===== config.mk =====
export PLATFORM = ihp-sg13g2
export DESIGN_NAME = demux_lane_collector
export DESIGN_NICKNAME = d
export VERILOG_FILES = /design/src/rtl/demux_collect_pkg.sv /design/src/rtl/demux_lane_deser.sv /design/src/rtl/demux_lane_collector.sv
export SDC_FILE = /design/constraint.sdc
export NUM_CORES = 1
export LEC_CHECK = 0
export BUFFER_PORTS_ARGS = -buffer_cell sg13g2_buf_4
export CAP_MARGIN = 30
export CORE_MARGIN = 22
export CORE_UTILIZATION = 34
export CTS_BUF_LIST = sg13g2_buf_16
export CTS_CLUSTER_SIZE = 6
export DETAILED_ROUTE_END_ITERATION = 16
export MAX_ROUTING_LAYER = Metal4
export PLACE_DENSITY = 0.55
export RECOVER_POWER = 50
export SLEW_MARGIN = 0
export SYNTH_ARGS = -nofsm -noshare
export SYNTH_HDL_FRONTEND = slang
export SYNTH_HIERARCHICAL = 1
export SYNTH_SLANG_ARGS = --single-unit

===== constraint.sdc =====
create_clock -name clk -period 1.8 [get_ports clk]
set_clock_uncertainty 0.05 [all_clocks]
set_input_delay 0.18 -clock clk [delete_from_list [all_inputs] [get_ports clk]]
set_output_delay 0.18 -clock clk [all_outputs]
set_load 0.03 [all_outputs]

===== src/rtl/demux_collect_pkg.sv =====
// Shared constants and lane index type for the lane collector and its per-lane deserializers.
// Parity framing is selected by DEMUX_LANE_COLLECTOR_PARITY_EN in the files that import this.
package demux_collect_pkg;

  localparam int DEF_DATA_W = 8;
  localparam int NUM_LANES  = 4;

  typedef logic [1:0] lane_idx_t;

  function automatic lane_idx_t lane_next(input lane_idx_t l);
    return l + lane_idx_t'(1);
  endfunction

endpackage


===== src/rtl/demux_lane_deser.sv =====
// Per-lane MSB-first deserializer: registered word plus a one-cycle frame_done pulse
// on the edge after the last valid bit. No backpressure; invalid cycles are ignored.
module demux_lane_deser #(
  parameter int FRAME_LEN = 8
) (
  input  logic                 clk,
  input  logic                 rst,
  input  logic                 bit_in,
  input  logic                 bit_vld,
  output logic [FRAME_LEN-1:0] frame_dat,
  output logic                 frame_done
);

  localparam int                CNT_W = $clog2(FRAME_LEN);
  localparam logic [CNT_W-1:0]  LAST  = CNT_W'(FRAME_LEN - 1);

  logic [FRAME_LEN-1:0] shift_q, shift_d;
  logic [CNT_W-1:0]     cnt_q, cnt_d;
  logic                 done_q, done_d;

  always_comb begin
    shift_d = shift_q;
    cnt_d   = cnt_q;
    done_d  = 1'b0;
    if (bit_vld) begin
      shift_d = {shift_q[FRAME_LEN-2:0], bit_in};
      if (cnt_q == LAST) begin
        cnt_d  = '0;
        done_d = 1'b1;
      end else begin
        cnt_d = cnt_q + CNT_W'(1);
      end
    end
  end

  always_ff @(posedge clk) begin
    if (rst) begin
      shift_q <= '0;
      cnt_q   <= '0;
      done_q  <= 1'b0;
    end else begin
      shift_q <= shift_d;
      cnt_q   <= cnt_d;
      done_q  <= done_d;
    end
  end

  assign frame_dat  = shift_q;
  assign frame_done = done_q;

endmodule


===== src/rtl/demux_lane_collector.sv =====
// Collects serial lane frames into per-lane hold slots and round-robins them onto one valid/ready
// byte stream; out_vld 2 cycles after the last bit; DEMUX_LANE_COLLECTOR_PARITY_EN adds odd parity.
module demux_lane_collector #(
  parameter int DATA_W    = demux_collect_pkg::DEF_DATA_W,
  parameter int NUM_LANES = demux_collect_pkg::NUM_LANES
) (
  input  logic                 clk,
  input  logic                 rst,
  input  logic [NUM_LANES-1:0] lane_bit,
  input  logic [NUM_LANES-1:0] lane_vld,
  input  logic                 out_rdy,
  input  logic                 ovf_clr,
  output logic                 out_vld,
  output logic [DATA_W-1:0]    out_data,
  output logic [1:0]           out_ch,
  output logic [NUM_LANES-1:0] ovf
`ifdef DEMUX_LANE_COLLECTOR_PARITY_EN
  ,
  output logic                 out_perr
`endif
);

  import demux_collect_pkg::*;

`ifdef DEMUX_LANE_COLLECTOR_PARITY_EN
  localparam int FRAME_LEN = DATA_W + 1;
`else
  localparam int FRAME_LEN = DATA_W;
`endif

  logic [FRAME_LEN-1:0] frame_dat [NUM_LANES];
  logic [NUM_LANES-1:0] frame_done;

  for (genvar i = 0; i < NUM_LANES; i++) begin : g_lane
    demux_lane_deser #(.FRAME_LEN(FRAME_LEN)) u_deser (
      .clk       (clk),
      .rst       (rst),
      .bit_in    (lane_bit[i]),
      .bit_vld   (lane_vld[i]),
      .frame_dat (frame_dat[i]),
      .frame_done(frame_done[i])
    );
  end

  logic [DATA_W-1:0]    hold_q [NUM_LANES];
  logic [DATA_W-1:0]    hold_d [NUM_LANES];
  logic [NUM_LANES-1:0] pending_q, pending_d;
  logic [NUM_LANES-1:0] ovf_q, ovf_d;
  lane_idx_t            rr_ptr_q, rr_ptr_d;
  logic                 out_vld_q, out_vld_d;
  logic [DATA_W-1:0]    out_data_q, out_data_d;
  lane_idx_t            out_ch_q, out_ch_d;
`ifdef DEMUX_LANE_COLLECTOR_PARITY_EN
  logic [NUM_LANES-1:0] hold_perr_q, hold_perr_d;
  logic                 out_perr_q, out_perr_d;
`endif

  logic      load;
  logic      gnt_vld;
  lane_idx_t gnt_idx;
  lane_idx_t cand;

  // Scan from the highest offset down so the lowest offset from rr_ptr wins.
  always_comb begin
    gnt_vld = 1'b0;
    gnt_idx = rr_ptr_q;
    cand    = rr_ptr_q;
    for (int k = NUM_LANES - 1; k >= 0; k--) begin
      cand = rr_ptr_q + lane_idx_t'(k);
      if (pending_q[cand]) begin
        gnt_vld = 1'b1;
        gnt_idx = cand;
      end
    end
  end

  always_comb begin
    load       = !out_vld_q || out_rdy;
    hold_d     = hold_q;
    pending_d  = pending_q;
    ovf_d      = ovf_clr ? '0 : ovf_q;
    rr_ptr_d   = rr_ptr_q;
    out_vld_d  = out_vld_q;
    out_data_d = out_data_q;
    out_ch_d   = out_ch_q;
`ifdef DEMUX_LANE_COLLECTOR_PARITY_EN
    hold_perr_d = hold_perr_q;
    out_perr_d  = out_perr_q;
`endif

    if (load) begin
      out_vld_d = gnt_vld;
      if (gnt_vld) begin
        out_data_d         = hold_q[gnt_idx];
        out_ch_d           = gnt_idx;
        pending_d[gnt_idx] = 1'b0;
        rr_ptr_d           = lane_next(gnt_idx);
`ifdef DEMUX_LANE_COLLECTOR_PARITY_EN
        out_perr_d = hold_perr_q[gnt_idx];
`endif
      end
    end

    // A slot being granted this cycle is free to take the new byte; otherwise it is dropped.
    for (int i = 0; i < NUM_LANES; i++) begin
      if (frame_done[i]) begin
        if (!pending_q[i] || (load && gnt_vld && gnt_idx == lane_idx_t'(i))) begin
          hold_d[i]    = frame_dat[i][FRAME_LEN-1 -: DATA_W];
          pending_d[i] = 1'b1;
`ifdef DEMUX_LANE_COLLECTOR_PARITY_EN
          hold_perr_d[i] = ~(^frame_dat[i]);
`endif
        end else begin
          ovf_d[i] = 1'b1;
        end
      end
    end
  end

  always_ff @(posedge clk) begin
    if (rst) begin
      hold_q     <= '{default: '0};
      pending_q  <= '0;
      ovf_q      <= '0;
      rr_ptr_q   <= '0;
      out_vld_q  <= 1'b0;
      out_data_q <= '0;
      out_ch_q   <= '0;
`ifdef DEMUX_LANE_COLLECTOR_PARITY_EN
      hold_perr_q <= '0;
      out_perr_q  <= 1'b0;
`endif
    end else begin
      hold_q     <= hold_d;
      pending_q  <= pending_d;
      ovf_q      <= ovf_d;
      rr_ptr_q   <= rr_ptr_d;
      out_vld_q  <= out_vld_d;
      out_data_q <= out_data_d;
      out_ch_q   <= out_ch_d;
`ifdef DEMUX_LANE_COLLECTOR_PARITY_EN
      hold_perr_q <= hold_perr_d;
      out_perr_q  <= out_perr_d;
`endif
    end
  end

  assign out_vld  = out_vld_q;
  assign out_data = out_data_q;
  assign out_ch   = out_ch_q;
  assign ovf      = ovf_q;
`ifdef DEMUX_LANE_COLLECTOR_PARITY_EN
  assign out_perr = out_perr_q;
`endif

endmodule


===== ihp-sg13g2_excerpts/config.mk =====
# Excerpt of ihp-sg13g2/config.mk
# The design's config.mk overrides what is set with ?=.
export DONT_USE_CELLS += \
sg13g2_lgcp_1 \
sg13g2_sighold \
sg13g2_slgcp_1 \
sg13g2_dfrbp_2
export CORE_MARGIN ?= 17.5
export PLACE_DENSITY ?= 0.65
export MIN_ROUTING_LAYER    ?= Metal2
export MAX_ROUTING_LAYER    ?= Metal5

===== ihp-sg13g2_excerpts/tech.lef =====
# Excerpt of ihp-sg13g2/lef/sg13g2_tech.lef
LAYER Metal1
  TYPE ROUTING ;
  DIRECTION HORIZONTAL ;
  PITCH 0.42 ;
  WIDTH 0.16 ;
END Metal1
LAYER Metal2
  TYPE ROUTING ;
  DIRECTION VERTICAL ;
  PITCH 0.48 ;
  WIDTH 0.20 ;
END Metal2
LAYER Metal3
  TYPE ROUTING ;
  DIRECTION HORIZONTAL ;
  PITCH 0.42 ;
  WIDTH 0.20 ;
END Metal3
LAYER Metal4
  TYPE ROUTING ;
  DIRECTION VERTICAL ;
  PITCH 0.48 ;
  WIDTH 0.20 ;
END Metal4
LAYER Metal5
  TYPE ROUTING ;
  DIRECTION HORIZONTAL ;
  PITCH 0.42 ;
  WIDTH 0.20 ;
END Metal5
# Excerpt of ihp-sg13g2/lef/sg13g2_stdcell.lef
SITE CoreSite
  CLASS CORE ;
  SIZE 0.48 BY 3.78 ;
END CoreSite

===== ihp-sg13g2_excerpts/setRC.tcl =====
# Excerpt of ihp-sg13g2/setRC.tcl
# Resistance in kohm and capacitance in pF, per um of wire. Final timing uses extracted values instead.
set_layer_rc -layer Metal2 -resistance 2.53519E-03 -capacitance 1.69121E-04
set_layer_rc -layer Metal3 -resistance 1.54329E-03 -capacitance 1.82832E-04
set_layer_rc -layer Metal4 -resistance 6.31424E-04 -capacitance 1.66454E-04
set_layer_rc -layer Metal5 -resistance 6.84051E-04 -capacitance 8.57431E-05
set_wire_rc -signal -resistance 2.07259E-03 -capacitance 1.73072E-04
set_wire_rc -clock -resistance 2.48603E-03 -capacitance 1.44812E-04

===== ihp-sg13g2_excerpts/cells.lib =====
/* Excerpt of the cell library that the flow read, with its values unchanged. Cells: for some kinds
   of gate, the type with the most total area after synthesis of the first run. It also covers part
   of the worst setup path after synthesis of the first run. Some of that path's arcs have their
   delay table, with only the index points near the path's slews and loads. Where several tables fit
   an arc's edges, the slowest sets its delay; tables that set no delay on this path are left out.
   Everything else is left out. */
/* ihp-sg13g2/lib/sg13g2_stdcell_typ_1p20V_25C.lib */
library (sg13g2_stdcell_typ_1p20V_25C) {
  delay_model : table_lookup;
  capacitive_load_unit (1,pf);
  leakage_power_unit : "1pW";
  time_unit : "1ns";
  voltage_unit : "1V";
  nom_temperature : 25;
  nom_voltage : 1.2;
  operating_conditions (sg13g2_stdcell_typ_1p20V_25C) {
    process : 1;
    temperature : 25;
    voltage : 1.2;
  }
  lu_table_template (TIMING_DELAY_7x7ds1) {
    variable_1 : input_net_transition;
    variable_2 : total_output_net_capacitance;
  }
  cell (sg13g2_a21oi_1) {
    area : 9.072;
    cell_leakage_power : 114.477;
    pin (Y) {
      direction : "output";
      function : "!((A1*A2)+B1)";
      max_capacitance : 0.3;
    }
    pin (A1) {
      direction : "input";
      capacitance : 0.00301392;
      rise_capacitance : 0.00298592;
      fall_capacitance : 0.00304192;
    }
    pin (A2) {
      direction : "input";
      capacitance : 0.00304949;
      rise_capacitance : 0.00309582;
      fall_capacitance : 0.00300316;
    }
    pin (B1) {
      direction : "input";
      capacitance : 0.00287829;
      rise_capacitance : 0.0029488;
      fall_capacitance : 0.00280779;
    }
  }
  cell (sg13g2_a21oi_2) {
    area : 14.5152;
    pin (Y) {
      direction : "output";
      function : "!((A1*A2)+B1)";
      max_capacitance : 0.6;
      timing () {
        related_pin : "A2";
        timing_sense : negative_unate;
        timing_type : combinational;
        cell_rise (TIMING_DELAY_7x7ds1) {
          index_1 ("0.0966, 0.174");
          index_2 ("0.001, 0.0468");
          values ( \
            "0.0785486, 0.218856", \
            "0.0945351, 0.246691" \
          );
        }
      }
    }
    pin (A1) {
      direction : "input";
      capacitance : 0.00581304;
      rise_capacitance : 0.00575811;
      fall_capacitance : 0.00586796;
    }
    pin (A2) {
      direction : "input";
      capacitance : 0.00608028;
      rise_capacitance : 0.00617136;
      fall_capacitance : 0.0059892;
    }
    pin (B1) {
      direction : "input";
      capacitance : 0.00564011;
      rise_capacitance : 0.00578165;
      fall_capacitance : 0.00549856;
    }
  }
  cell (sg13g2_buf_8) {
    area : 23.5872;
    pin (X) {
      direction : "output";
      function : "A";
      max_capacitance : 2.4;
      timing () {
        related_pin : "A";
        timing_sense : positive_unate;
        timing_type : combinational;
        cell_rise (TIMING_DELAY_7x7ds1) {
          index_1 ("0.0186, 0.0966, 0.174");
          index_2 ("0.001, 0.1872, 0.312");
          values ( \
            "0.0558704, 0.128711, 0.172578", \
            "0.0936785, 0.167695, 0.211413", \
            "0.118276, 0.194256, 0.23788" \
          );
        }
      }
    }
    pin (A) {
      direction : "input";
      capacitance : 0.00856578;
      rise_capacitance : 0.00870885;
      fall_capacitance : 0.00842272;
    }
  }
  cell (sg13g2_dfrbpq_1) {
    area : 48.9888;
    cell_leakage_power : 510.516;
    pin (Q) {
      direction : "output";
      function : "IQ";
      max_capacitance : 0.3;
      timing () {
        related_pin : "CLK";
        timing_sense : non_unate;
        timing_type : rising_edge;
        cell_rise (TIMING_DELAY_7x7ds1) {
          index_1 ("0.0186, 0.0966, 0.174");
          index_2 ("0.001, 0.0234, 0.039");
          values ( \
            "0.156312, 0.221556, 0.264872", \
            "0.193883, 0.259702, 0.303134", \
            "0.219552, 0.28525, 0.328671" \
          );
        }
      }
    }
    pin (CLK) {
      direction : "input";
      capacitance : 0.00276968;
      rise_capacitance : 0.00296935;
      fall_capacitance : 0.00253673;
    }
    pin (D) {
      direction : "input";
      capacitance : 0.00141962;
      rise_capacitance : 0.00140953;
      fall_capacitance : 0.00142972;
    }
    pin (RESET_B) {
      direction : "input";
      capacitance : 0.00508666;
      rise_capacitance : 0.00509659;
      fall_capacitance : 0.00507838;
    }
    ff (IQ,IQN) {
      clear : "RESET_B'";
      clocked_on : "CLK";
      next_state : "D";
    }
  }
  cell (sg13g2_mux2_1) {
    area : 18.144;
    cell_leakage_power : 246.339;
    pin (X) {
      direction : "output";
      function : "(!S*A0)+(S*A1)";
      max_capacitance : 0.3;
      timing () {
        related_pin : "S";
        timing_sense : negative_unate;
        timing_type : combinational;
        when : "(A0 * !A1)";
        cell_fall (TIMING_DELAY_7x7ds1) {
          index_1 ("0.174, 0.3294");
          index_2 ("0.001, 0.0234, 0.039");
          values ( \
            "0.193266, 0.259153, 0.295551", \
            "0.223782, 0.289763, 0.326061" \
          );
        }
      }
    }
    pin (A0) {
      direction : "input";
      capacitance : 0.00278055;
      rise_capacitance : 0.00282301;
      fall_capacitance : 0.00273808;
    }
    pin (A1) {
      direction : "input";
      capacitance : 0.00288461;
      rise_capacitance : 0.0029269;
      fall_capacitance : 0.00284232;
    }
    pin (S) {
      direction : "input";
      capacitance : 0.00505031;
      rise_capacitance : 0.00509659;
      fall_capacitance : 0.00500403;
    }
  }
  cell (sg13g2_nand2_1) {
    area : 7.2576;
    cell_leakage_power : 81.2456;
    pin (Y) {
      direction : "output";
      function : "!(A*B)";
      max_capacitance : 0.3;
      timing () {
        related_pin : "A";
        timing_sense : negative_unate;
        timing_type : combinational;
        cell_rise (TIMING_DELAY_7x7ds1) {
          index_1 ("0.0186, 0.0966, 0.174");
          index_2 ("0.001, 0.0234");
          values ( \
            "0.022718, 0.0868603", \
            "0.0437056, 0.129513", \
            "0.0541793, 0.163308" \
          );
        }
      }
    }
    pin (A) {
      direction : "input";
      capacitance : 0.00288593;
      rise_capacitance : 0.00292764;
      fall_capacitance : 0.00284422;
    }
    pin (B) {
      direction : "input";
      capacitance : 0.00297812;
      rise_capacitance : 0.00309603;
      fall_capacitance : 0.0028602;
    }
  }
  cell (sg13g2_nand3_1) {
    area : 9.072;
    pin (Y) {
      direction : "output";
      function : "!(A*B*C)";
      max_capacitance : 0.3;
      timing () {
        related_pin : "C";
        timing_sense : negative_unate;
        timing_type : combinational;
        cell_fall (TIMING_DELAY_7x7ds1) {
          index_1 ("0.0186, 0.0966");
          index_2 ("0.001, 0.0234");
          values ( \
            "0.0571511, 0.192513", \
            "0.0828929, 0.223763" \
          );
        }
      }
    }
    pin (A) {
      direction : "input";
      capacitance : 0.00287977;
      rise_capacitance : 0.00291574;
      fall_capacitance : 0.0028438;
    }
    pin (B) {
      direction : "input";
      capacitance : 0.00300949;
      rise_capacitance : 0.00311491;
      fall_capacitance : 0.00290407;
    }
    pin (C) {
      direction : "input";
      capacitance : 0.00297917;
      rise_capacitance : 0.00310025;
      fall_capacitance : 0.00285809;
    }
  }
  cell (sg13g2_nor2b_1) {
    area : 9.072;
    cell_leakage_power : 130.258;
    pin (Y) {
      direction : "output";
      function : "!(A+!B_N)";
      max_capacitance : 0.3;
    }
    pin (A) {
      direction : "input";
      capacitance : 0.00292348;
      rise_capacitance : 0.00299738;
      fall_capacitance : 0.00284958;
    }
    pin (B_N) {
      direction : "input";
      capacitance : 0.00226593;
      rise_capacitance : 0.00229613;
      fall_capacitance : 0.00223574;
    }
  }
  cell (sg13g2_or3_1) {
    area : 12.7008;
    pin (X) {
      direction : "output";
      function : "(A+B+C)";
      max_capacitance : 0.3;
      timing () {
        related_pin : "B";
        timing_sense : positive_unate;
        timing_type : combinational;
        cell_rise (TIMING_DELAY_7x7ds1) {
          index_1 ("0.0186, 0.0966, 0.174");
          index_2 ("0.001, 0.0234, 0.039");
          values ( \
            "0.0619402, 0.128653, 0.172164", \
            "0.100845, 0.168181, 0.211721", \
            "0.126526, 0.195142, 0.23864" \
          );
        }
      }
    }
    pin (A) {
      direction : "input";
      capacitance : 0.00259423;
      rise_capacitance : 0.00260481;
      fall_capacitance : 0.00258366;
    }
    pin (B) {
      direction : "input";
      capacitance : 0.00252763;
      rise_capacitance : 0.00256438;
      fall_capacitance : 0.00249088;
    }
    pin (C) {
      direction : "input";
      capacitance : 0.00240308;
      rise_capacitance : 0.00249939;
      fall_capacitance : 0.00230678;
    }
  }
}

# [Word level (Yosys, flattened, before mapping)]
# Cells that the tools add are included.
[word_totals] inputBits=12 word_cells=125 regBits=101 output_inout_bits=15
[classes] n_eq_ne=7 n_mux=48 bitwise=7 n_lt_le_gt_ge=7 addsub=8 n_reduce_logical=26
[op_table] operator="1-bit 2-to-1 mux" n=29
[op_table] operator="8-bit binary-select mux with 2-bit select" n=1
[op_table] operator="8-bit 2-to-1 mux" n=2
[op_table] operator="2-bit by 3-bit < comparator with 1-bit output (second input constant)" n=5
[op_table] operator="3-bit by 1-bit adder with 3-bit output (second input constant)" n=4
[op_table] operator="3-bit equality test (second input constant)" n=4
[op_table] operator="3-bit 2-to-1 mux" n=4
[op_table] operator="4-bit 2-to-1 mux" n=3
[op_table] operator="2-bit AND reduction" n=5
[op_table] operator="1-bit binary-select mux with 2-bit select" n=4
[op_table] operator="2-bit 2-to-1 mux" n=4
[op_table] operator="2-bit OR reduction" n=4
[op_table] operator="1-bit logical AND" n=6
[op_table] operator="1-bit zero test" n=5
[op_table] operator="1-bit logical OR" n=5
[op_table] operator="2-bit by 1-bit adder with 2-bit output (second input constant)" n=2
[op_table] operator="2-bit adder (second input constant)" n=2
[op_table] operator="4-bit AND" n=1
[op_table] operator="2-bit equality test (second input constant)" n=2
[op_table] operator="1-bit inverter" n=4
[op_table] operator="4-bit inverter" n=1
[op_table] operator="3-bit >= comparator (second input constant)" n=1
[op_table] operator="2-bit inverter with 3-bit output" n=1
[op_table] operator="1-bit demux with 2-bit select" n=1
[op_table] operator="3 further kinds" n=3

# [Depth between registers and ports, before layout]
# Gate-level depths: netlist of the first run.
[depth] ltp_word=17 depth_mapped=9 depth_no_buf=6

# [Modules after synthesis]
# The synthesis of the first run kept the hierarchy.
[modules_own_cells] module="demux_lane_collector" cells_each=294 area_per_inst_um2=5227.2 n_inst=1 seq_area_each_um2=2596.4
[modules_own_cells] module="demux_lane_deser" cells_each=50 area_per_inst_um2=948.9 n_inst=4 seq_area_each_um2=587.9

# [Worst setup path after synthesis of the first run]
# OpenSTA, ideal clock, no wires.
[synth_timing] path_kind="register to register" from="register pending_q[3]" to="register hold_q[0] (netlist name)" period_less_slack_ns=1.316 t_arrival_ns=1.144 setup_time_ns=0.122 n_path_buf=2 stages_incl_launch_ff=9 t_required_ns=1.628 slack_ns=0.484 cell_sequence="dfrbpq_1 > buf_8 > or3_1 > nand4_1 > nand2_1 > buf_8 > nand3_1 > a21oi_2 > mux2_1"
[synth_via] elab_chain_len=10 word_cells_on_any_way=22
[synth_lines] item="start: declaration" line_no="demux_lane_collector.sv:47" source="logic [NUM_LANES-1:0] pending_q, pending_d;"
[synth_lines] item="start signal: assignment" line_no="demux_lane_collector.sv:135" source="pending_q <= pending_d;"
[synth_lines] item="1-bit binary-select mux with 2-bit select" line_no="demux_lane_collector.sv:70" source="if (pending_q[cand]) begin"
[synth_lines] item="1-bit 2-to-1 mux (not written as such)" line_no="demux_lane_collector.sv:70"
[synth_lines] item="2-bit 2-to-1 mux or 1-bit 2-to-1 mux (tied branches) (4 in a row)" line_no="demux_lane_collector.sv:70"
[synth_lines] item="2-bit equality test or 1-bit logical AND (tied branches)" line_no="demux_lane_collector.sv:107" source="if (!pending_q[i] || (load && gnt_vld && gnt_idx == lane_idx_t'(i))) begin"
[synth_lines] item="1-bit logical AND" line_no="demux_lane_collector.sv:107"
[synth_lines] item="1-bit logical OR (*)" line_no="demux_lane_collector.sv:107"
[synth_lines] item="2-bit AND reduction (no source line) (*)"
[synth_lines] item="end signal: assignment" line_no="demux_lane_collector.sv:134" source="hold_q <= hold_d;"
[synth_lines] item="end: declaration" line_no="demux_lane_collector.sv:45" source="logic [DATA_W-1:0] hold_q [NUM_LANES];"
# Every way passes the cells marked *; elsewhere a longest branch is shown, timed or not. The select of a mux whose other input is x is not followed.
# A chain may end at the register's enable or synchronous reset.

# [Final worst setup path of the first run]
[layout_timing] from="register pending_q[0]" to="register hold_q[1] (netlist name)"
[layout_via] elab_chain_len=10 word_cells_on_any_way=21
[layout_lines] item="1-bit binary-select mux with 2-bit select" line_no="demux_lane_collector.sv:70"
[layout_lines] item="1-bit 2-to-1 mux (not written as such)" line_no="demux_lane_collector.sv:70"
[layout_lines] item="2-bit 2-to-1 mux or 1-bit 2-to-1 mux (tied branches) (4 in a row)" line_no="demux_lane_collector.sv:70"
[layout_lines] item="2-bit equality test or 1-bit logical AND (tied branches)" line_no="demux_lane_collector.sv:107"
[layout_lines] item="1-bit logical AND (*)" line_no="demux_lane_collector.sv:107"
[layout_lines] item="1-bit logical OR (*)" line_no="demux_lane_collector.sv:107"
[layout_lines] item="2-bit AND reduction (no source line) (*)"
# Marks and branches as above.

# [Cells and area after synthesis of the first run, for the excerpt's cell types]
[synth_cells_by_type] cell_type="dfrbpq_1" n=101 area_um2=4947.9
[synth_cells_by_type] cell_type="mux2_1" n=39 area_um2=707.6
[synth_cells_by_type] cell_type="nor2b_1" n=74 area_um2=671.3
[synth_cells_by_type] cell_type="a21oi_1" n=49 area_um2=444.5
[synth_cells_by_type] cell_type="nand2_1" n=53 area_um2=384.7
[synth_cells_by_type] cell_type="buf_8" n=13 area_um2=306.6
[synth_cells_by_type] cell_type="nand3_1" n=9 area_um2=81.6
[synth_cells_by_type] cell_type="a21oi_2" n=2 area_um2=29.0
[synth_cells_by_type] cell_type="or3_1" n=2 area_um2=25.4
[synth_cells_by_type] cell_type="other types (20)" n=152 area_um2=1424.2
[synth_cells_by_type] cell_type="total" n=494 area_um2=9022.9

# [Worst setup path after synthesis of the first run, arc by arc]
# OpenSTA, ideal clock, no wires.
[synth_launch] path_kind="register to register" launch_clock_arrival_ns=0.0000
[synth_arcs] cell_type="dfrbpq_1" pins="CLK to Q" edge_in_out="rise to rise" in_slew_ns=0.0000 output_load_pF=0.0109 arc_delay_ns=0.1762
[synth_arcs] cell_type="buf_8" pins="A to X" edge_in_out="rise to rise" in_slew_ns=0.0553 output_load_pF=0.0318 arc_delay_ns=0.0858
[synth_arcs] cell_type="or3_1" pins="B to X" edge_in_out="rise to rise" in_slew_ns=0.0308 output_load_pF=0.0031 arc_delay_ns=0.0744
[synth_arcs] cell_type="nand4_1" pins="C to Y" edge_in_out="rise to fall" in_slew_ns=0.0265 output_load_pF=0.0058 arc_delay_ns=0.1197
[synth_arcs] cell_type="nand2_1" pins="A to Y" edge_in_out="fall to rise" in_slew_ns=0.1036 output_load_pF=0.0087 arc_delay_ns=0.0749
[synth_arcs] cell_type="buf_8" pins="A to X" edge_in_out="rise to rise" in_slew_ns=0.0606 output_load_pF=0.0515 arc_delay_ns=0.0962
[synth_arcs] cell_type="nand3_1" pins="C to Y" edge_in_out="rise to fall" in_slew_ns=0.0404 output_load_pF=0.0088 arc_delay_ns=0.1123
[synth_arcs] cell_type="a21oi_2" pins="A2 to Y" edge_in_out="fall to rise" in_slew_ns=0.1126 output_load_pF=0.0408 arc_delay_ns=0.2058
[synth_arcs] cell_type="mux2_1" pins="S to X" edge_in_out="rise to fall" in_slew_ns=0.1948 output_load_pF=0.0014 arc_delay_ns=0.1986
[synth_capture] t_arrival_ns=1.1440 t_required_ns=1.6282 slack_ns=0.4842

==> impl_metrics.ini, run 1 <==
[global_routing]
grt_pass1_vias = 3848
track_usage_pct = 6.694
grt-ovfl-total = 0
antenna_found_initial = 0
grt_first_pass_wirelength_mm = 23.31
grt_max_degree = 17

[clocking]
insertion_delay_ps = 220
numCtsBuffers = 17
clockBufferDepth = 2
cts.sinks = 101
cts_root_buffer = buf_16
clk_pin_slew_ps = 30
cts_tree = done
cts.htree.levels = 4

[hold_path]
min-delay-start = lane_bit[0]
whs_endpoint = g_lane[0].u_deser/frame_dat[0]
hold_depth = 3
min_path_type = input port to flop

[place]
io_buffers = 26
gp_congestion = 0.6068
dp_cells = 628
hpwl_mm = 11.02

[detailed_routing]
dr_total_vias = 3546
final_antenna_net_count = 0
drtPass1Iterations = 4
wl_per_cell_um = 21.69
drt_iter0_markers = 99
vias_per_cell = 5.397
wl_mm = 14.25
drcViolationCount = 0

[worst_setup_path]
crit_path_end_kind = flop
timing.rr.start = pending_q[0]
r2r_slack_ps = 150
critical_path_class = flop to flop
worst_ep_arrival_time_ps = 1700
crit_required_ps = 1850
worstPathCellList = buf_1 > nor2_1 > o21ai_1 > a221oi_1 > nand3_1 > a21oi_2 > mux2_1
critPathLaunchType = flop
crit_buf_inv = 1
critPathSlowestCell = a221oi_1
worstPathMaxFanout = 8
slowest_delay_ps = 280
r2r_end = hold_q[1]
crit_family = compound AO/OA/AOI/OAI gates
reg2regPathDepth = 7

[timing]
whs_ps = 85.88
maxSlewHeadroom_pct = 87.66
max_freq_mhz = 605.6
drv_fanout = 1
post-route-period-util_pct = 91.74
finalMaxSlewViolations = 0
finalHoldViolations = 0
rsz0062_at_grt = false
tightestPinTransition_ps = 309.4
setup_viol = 0
finalCriticalPeriod_ps = 1651
finalSetupTns_ps = 0

[run]
drv_cap = 0

[pwr]
p_per_area_nw_per_um2 = 493.1
p_leak_uw = 0.9962
irDropWorstVdd_uv = 7797
power_uw = 5274

[cells_and_area]
antenna_cells = 0
multi_input_area_um2 = 3502
final_net_count = 660
layout_common_cells = dfrbpq_1 (101), tiehi (101), nor2b_1 (74)
area_growth_pct = 18.52
nFillCells = 1574
regArea_um2 = 4948
fin_cells = 657
drive_gt1_share_pct = 5.023

[synthesis]
yosysUniqueCellTypes = 29
yosysSeqAreaShare_pct = 54.84
ys_seq_elements = 101
syn_area_um2 = 9023
ys_warn_count = 7
syn_avg_cell_area_um2 = 18.27
syn_inst = 494

[floorplan]
die_h_um = 206.9
rows = 42
die_w_um = 206.9
design.core.area_um2 = 25830
initial_core_util_pct = 34.93
taps = 0
die_area_um2 = 42810
ios = 27

[status]
status = complete, but fails checks
violations = fanout limit
==> per-layer routing <==
metal	global-route usage, %	wire length, um	part of all wire [%]	vias up
Metal1	-	-	-	1937
Metal3	7.905	6507	46	45
Metal4	0.2192	296	2.1	0
Metal5	-	0	0	-
Metal2	11.61	7447	52	1564
==> kinds of logic (layout without fill, tap and decap cells) <==
family / after synthesis / after routing / synth area share, %
and+or+nand+nor: 210 / 210 / 19.89
DFF: 101 / 101 / 54.84
AOI/OAI and AO/OA: 80 / 80 / 8.726
buffers and inverters: 46 / 113 / 5.952
muxes: 40 / 40 / 8.265
xor gates and xnor gates: 12 / 12 / 1.930
other: 5 / 101 / 0.4022
==> tightest hold or removal path, stage by stage <==
cell and delay [ps]:
buf_4 60, nand2_1 30, a21oi_1 50
==> how the worst max path moves through the flow <==
stage / startpoint / end / slack, ps / cells past startpoint
2_1_floorplan: pending_q[3] / hold_q[0] / 480 / 8
3_3_place_gp: pending_q[3] / hold_q[10] / 200 / 8
3_5_place_dp: pending_q[0] / hold_q[20] / 130 / 7
4_1_cts: pending_q[0] / hold_q[18] / 110 / 7
5_1_grt: pending_q[3] / hold_q[31] / 30 / 8
6_report: pending_q[0] / hold_q[1] / 150 / 7
==> flip-flops by register name (all words and copies together), names as in the netlist <==
name / count
pending_q: 4
out_data: 8
hold_q: 32
g_lane.u_deser/frame_done: 4
ovf: 4
rr_ptr_q: 2
g_lane.u_deser/cnt_q: 12
out_vld: 1
out_ch: 2
g_lane.u_deser/frame_dat: 32
==> area by class of cell <==
type	instances	share of cell area (%)
clock buffers	17	7.211
clock inverters	11	0.5599
inverters	12	0.6108
multi-input cells	342	32.75
flip-flops and latches	101	46.27
tie cells	101	6.854
repair buffers	73	5.752
==> through the flow <==
stage               area [um^2]  util, %  setup slack, ps
floorplan                  9720        -            484.2
global placement           9963    38.57            199.8
detailed placement         9963    38.57            129.1
CTS                       10790    41.78            113.8
global route              10690    41.40            26.57
finish                    10690    41.40            148.8
==> Yosys cell counts <==
cell      instances  area, um^2
mux2_1           39       707.6
a21oi_1          49       444.5
nor2b_1          74       671.3
nand4_1           2       21.77
nand3b_1          2       25.40
a21oi_2           2       29.03
buf_1            17       123.4
buf_2             3       27.22
nor2_2            1       10.89
nor2_1           22       159.7
buf_4             1       14.52
a221oi_1          8       116.1
nor3_1            6       54.43
nand3_1           9       81.65
nand2b_1         35       317.5
tiehi             5       36.29
xnor2_1           8       116.1
a21o_1            1       12.70
inv_1            12       65.32
nand2b_2          1       14.52
nand2_1          53       384.7
a22oi_1           2       21.70
mux4_1            1       38.10
xor2_1            4       58.06
dfrbpq_1        101        4948
or2_1             3       27.22
or3_1             2       25.40
buf_8            13       306.6
o21ai_1          18       163.3
==> repair_timing <==
| action | in CTS | in global routing |
|---|---|---|
| resized for setup | 0 | 1 |
| setup endpoints to repair | 0 | 16 |
| hold buffers | 0 | 0 |
| setup buffers | 0 | 1 |
==> power breakdown <==
part,switching (uW),internal (uW),total [uW]
combinational,81.1,50.9,132
sequential,11.9,3070,3090
clock,673,1380,2050
total,766,4510,5270
No activity file was read; power rests on OpenSTA's default activity.
==> run 2, diff against run 1 <==
Settings changed: ABC_AREA set to 1, PLACE_DENSITY 0.55 to 0.54.
==> run 2 against run 1 <==
The flow still finishes with violations (fanout limit). Sequential power rose by 4%. Area after synthesis up 3.0%. Maximum frequency grew 1.2%. Power up 7.2%. Via count rose by 10%. Flip-flop and latch count unchanged. Wire length up 5.5%. Register-to-register slack improved by 20 ps. Clock power about the same. Synthesized cell count rose by 23%. Largest power group unchanged.
==> impl_metrics.ini, run 2 <==
[status]
status = complete, but fails checks
violations = fanout limit

[place]
io_buffers = 26
place_ws_ps = 76.88
dp_cells = 747
hpwl_mm = 11.82
gp_congestion = 0.5987

[cells_and_area]
utilization_pct = 41.49
drive_gt1_share_pct = 12.37
nFillCells = 1721
antenna_cells = 0
fin_cells = 776
multi_input_area_um2 = 3574
final_net_count = 779
area_growth_pct = 19.86
layout_common_cells = dfrbpq_1 (101), tiehi (101), inv_1 (95)
regArea_um2 = 4948

[synthesis]
synthMuxAreaShare_pct = 0
synth_area_leaders = dfrbpq_1 (53%), nand2_1 (6.5%), nand3_1 (5.9%), a21oi_1 (4.9%), inv_1 (4.7%)
ys_seq_elements = 101
synthSimpleGateAreaFrac_pct = 28.89
syn_area_um2 = 9290
yosys-top-cells-count = dfrbpq_1 (101), nand2_1 (83), inv_1 (80)
yosysSeqAreaShare_pct = 53.26
syn_avg_cell_area_um2 = 15.30
synth-main-ff-cell = dfrbpq_1
yosysMostFrequentCell = dfrbpq_1
synth_largest_area_cell = dfrbpq_1
netlist.area_leader.share_pct = 53.26
synth_compound_gate_area_share_pct = 9.434
synthXorXnorAreaFrac_pct = 0.3125
ys_warn_count = 7
synth_comb_area_leader = simple AND/OR/NAND/NOR gates
yosysUniqueCellTypes = 23
syn_inst = 607

[clocking]
cts.sinks = 101
insertion_delay_ps = 220
clockBufferDepth = 2
cts.htree.levels = 4
hold_buffers = 0
cts_root_buffer = buf_16
clk_pin_slew_ps = 30
cts_tree = done
numCtsBuffers = 17

[timing]
max_freq_mhz = 613.1
rsz0062_at_grt = false
worst_slack_ps = 169.0
whs_ps = 65.98
post-route-period-util_pct = 90.61
setup_viol = 0
finalHoldViolations = 0
drv_fanout = 1
maxSlewHeadroom_pct = 91.80
finalMaxSlewViolations = 0
tightestPinTransition_ps = 205.7
finalSetupTns_ps = 0
finalCriticalPeriod_ps = 1631

[global_routing]
grt_first_pass_wirelength_mm = 24.83
antenna_found_initial = 0
grt-ovfl-total = 0
grt_pass1_vias = 4198
grt_max_degree = 17
track_usage_pct = 6.725

[floorplan]
taps = 0
die_w_um = 209.3
die_area_um2 = 43800
die_h_um = 209.3
ios = 27
design.core.area_um2 = 26840
initial_core_util_pct = 34.61
rows = 43

[worst_setup_path]
r2r_slack_ps = 170
crit_required_ps = 1840
crit_path_end_kind = flop
critical_path_class = flop to flop
r2r_end = hold_q[14]
crit_top_cell = nand2_2
slowest_delay_ps = 200
critPathLaunchType = flop
reg2regPathDepth = 13
timing.rr.start = rr_ptr_q[0]
worstPathCellList = buf_2 > nor2_1 > nor2_2 > nand2_2 > nand2_1 > nor2_2 > nand3_1 > nand2_2 > nand3_1 > nand2_2 > nand2_2 > nand2b_2 > nor2b_1
critPathSlowestCell = dfrbpq_1
worst_ep_arrival_time_ps = 1670
worstPathMaxFanout = 8

[detailed_routing]
wl_per_cell_um = 19.37
wl_mm = 15.03
drtPass1Iterations = 4
dr_total_vias = 3913
drt_iter0_markers = 122
final_antenna_net_count = 0
drcViolationCount = 0
vias_per_cell = 5.043

[pwr]
irDropWorstVdd_uv = 18480
p_per_area_nw_per_um2 = 507.9
p_leak_uw = 1.023

[hold_path]
min_path_type = input port to flop
hold_depth = 2
min-delay-start = lane_vld[2]
whs_endpoint = g_lane[2].u_deser/frame_dat[2]

[run]
drv_cap = 0
-- run 2: changes by cell type in the layout (fill, tap and decap cells not counted), sizes merged, moves of 33 or more --
cell and change:
nor2b -34, nand2 +56, nor2 +33, nand3 +51, inv +74, mux2 -39
-- run 2: repair_timing --
action	in CTS	in global routing
resized for setup	0	6
hold endpoints to repair	0	0
setup buffers	0	1
endpoints found under the setup margin	0	40
-- run 2: worst max-delay path, delay by kind of cell, from the launching register on --
family / cells / cell delay (ps)
flops: 1 / 200
buf+inv: 1 / 130
simple gates: 12 / 1110
-- run 2: through the flow --
| stage | total power (uW) | cell area (um^2) |
|---|---|---|
| floorplan | 3519 | 9986 |
| global placement | 3637 | 10390 |
| detailed placement | 3642 | 10390 |
| CTS | 5722 | 11220 |
| global route | 5851 | 11140 |
| finish | 5655 | 11140 |
-- run 2: layout make-up --
type | count | share of cell area [%]
clock buffer | 17 | 6.925
clock inverter | 11 | 0.5377
inverter | 86 | 4.237
multi-input combinational | 397 | 32.10
sequential | 101 | 44.44
tie | 101 | 6.583
timing repair buffer | 63 | 5.182
-- run 2: per-layer routing --
layer   vias to the layer above  wire [um]  GRT usage (%)  share of wire (%)
Metal2                     1666       8287          12.24                 55
Metal1                     2219          -              -                  -
Metal5                        -          0              -                  0
Metal3                       28       6631          7.657                 44
Metal4                        0        108              0               0.72
-- run 2: how the worst max path moves through the flow --
stage | endpoint | cells past startpoint | slack, ps | from
final | hold_q[14] | 13 | 170 | rr_ptr_q[0]
after global routing | hold_q[9] | 14 | 5 | rr_ptr_q[0]
after CTS | hold_q[11] | 13 | 50 | rr_ptr_q[0]
after detailed placement | hold_q[11] | 13 | 80 | rr_ptr_q[0]
after global placement | hold_q[11] | 14 | 140 | rr_ptr_q[0]
after floorplan | hold_q[0] | 13 | 370 | rr_ptr_q[0]
-- run 2: cells by family after synthesis --
family | count (synthesis)
AND/OR/NAND/NOR | 299
flip-flops | 101
XOR/XNOR | 2
buffers and inverters | 104
other | 5
AO/OA/AOI/OAI | 96
-- run 2: where the power goes --
group	switching, uW	internal (uW)
sequential	46.3	3170
combinational	258	130
clock	672	1380
==> run 3, diff against run 2 <==
Settings changed: CTS_BUF_LIST sg13g2_buf_16 to sg13g2_buf_4, PLACE_DENSITY 0.54 to 0.56.
Clock period 1.8 ns to 1.5 ns, I/O delays scaled along.
==> run 3 against run 2 <==
The flow finishes with violations (fanout limit, setup timing). Clock-buffer cell count stayed put. First-iteration DRC count is 34% higher. Wire length is 2.5% higher. Register-to-register slack worse by 220 ps. Cell count is 5.5% higher. Combinational power is 43% higher. Sequential share of layout area is 0.40 points lower. Global-route usage hardly changed. Cell area is 1.0% higher. Core utilization is 0.43 points higher.
==> impl_metrics.ini, run 3 (synthesized netlist as in run 2, its figures left out) <==
[status]
status = complete, but fails checks
violations = fanout limit, setup timing

[clocking]
cts_tree = done
insertion_delay_ps = 310
cts.htree.levels = 4
numCtsBuffers = 17
cts.sinks = 101
cts_root_buffer = buf_4
clockBufferDepth = 2
clk_pin_slew_ps = 50

[cells_and_area]
utilization_pct = 41.91
multi_input_area_um2 = 3672
regArea_um2 = 4953
final_net_count = 822
layout_commonest_cell = tiehi
nFillCells = 1729
antenna_cells = 0
fin_cells = 819
layout_common_cells = tiehi (101), dfrbpq_1 (98), inv_1 (93)
drive_gt1_share_pct = 16.61
fin_area_um2 = 11250
area_growth_pct = 21.09

[detailed_routing]
dr_total_vias = 4062
highest_layer = Metal4
wirelength_metal2_mm = 8.580
vias_per_cell = 4.960
wl_metal4_um = 266
wl_per_cell_um = 18.81
wl_mm = 15.41
drtPass1Iterations = 4
final_antenna_net_count = 0
routed-wl-metal3_mm = 6.558
drcViolationCount = 0
drt_iter0_markers = 163

[worst_setup_path]
critPathLaunchType = flop
crit_path_end_kind = flop
crit_required_ps = 1630
worstPathMaxFanout = 7
critical_path_class = flop to flop
worst_ep_arrival_time_ps = 1680

[floorplan]
die_h_um = 209.3
die_area_um2 = 43800
initial_core_util_pct = 34.61
rows = 43
ios = 27
die_w_um = 209.3
design.core.area_um2 = 26840
taps = 0

[timing]
finalHoldViolations = 0
post-route-period-util_pct = 103.5
rsz0062_at_grt = true
whs_ps = 39.89
drv_fanout = 1
maxSlewHeadroom_pct = 90.50
max_freq_mhz = 643.9
finalCriticalPeriod_ps = 1553
tightestPinTransition_ps = 238.1
setup_viol = 31
finalMaxSlewViolations = 0
worst_slack_ps = -52.93

[global_routing]
grt_first_pass_wirelength_mm = 25.11
grt_max_degree = 17
grt-ovfl-total = 0
antenna_found_initial = 0
track_usage_pct = 6.767
grt_pass1_vias = 4287

[place]
io_buffers = 26
dp_cells = 770
hpwl_mm = 12.03
gp_congestion = 0.5995
placed_area_um2 = 10640

[run]
drv_cap = 0

[pwr]
p_per_area_nw_per_um2 = 482.2
irDropWorstVdd_uv = 8031
p_leak_uw = 1.010

[hold_path]
min_path_type = input port to flop
run 3: metrics by stage:
stage | power, uW | TNS (ps) | setup WS, ps
finish | 5424 | -817.1 | -52.93
global route | 5647 | -5362 | -159.9
CTS | 5488 | -68.25 | -14.33
detailed placement | 4415 | -2327 | -97.25
global placement | 4403 | -1486 | -82.83
floorplan | 4222 | 0 | 72.79
run 3: cell type report:
class | instances | share of cell area, %
Sequential cell | 101 | 44.03
Timing Repair Buffer | 106 | 9.790
Multi-Input combinational cell | 397 | 32.65
Inverter | 86 | 4.290
Tie cell | 101 | 6.516
Clock inverter | 11 | 0.5323
Clock buffer | 17 | 2.194
run 3: power by group:
group / switching, uW / internal, uW
registers: 57.1 / 3780
logic: 337 / 219
clock network: 595 / 437
total: 989 / 4430
run 3: worst paths after layout:
path | startpoint | endpoint | slack (ps) | depth (start not counted)
setup / recovery | rr_ptr_q[0] | hold_q[26] | -50 | 15
hold / removal | out_rdy | out_vld | 40 | 3
setup reg to reg | rr_ptr_q[0] | hold_q[26] | -50 | 15
hold reg to reg | g_lane[0].u_deser/cnt_q[2] | g_lane[0].u_deser/frame_done | 240 | 2
run 3: layer usage:
| metal | vias up | global-route usage [%] |
|---|---|---|
| Metal1 | 2311 | - |
| Metal2 | 1706 | 12.23 |
| Metal3 | 45 | 7.773 |
| Metal4 | 0 | 0 |
| Metal5 | - | - |
run 3: worst max-delay path, stage by stage, from the launching register on:
cell and delay [ps]:
dfrbpq_2 240, buf_1 90, nor2_2 80, nor2_2 50, nor2_2 80, nor2_1 60, nand2_2 50, nand2_1 70
nand2_2 50, buf_8 80, nand3_1 120, nand2_2 90, nand2_2 80, buf_2 100, nand2b_2 30, nor2b_1 90
run 3: timing repair:
item / 4_1_cts / 5_1_grt
endpoints found under the setup margin: 43 / 43
setup buffers: 6 / 7
gates resized for setup: 20 / 21
pin swaps: 12 / 14
hold buffers: 9 / 0
hold endpoints to repair: 18 / 0
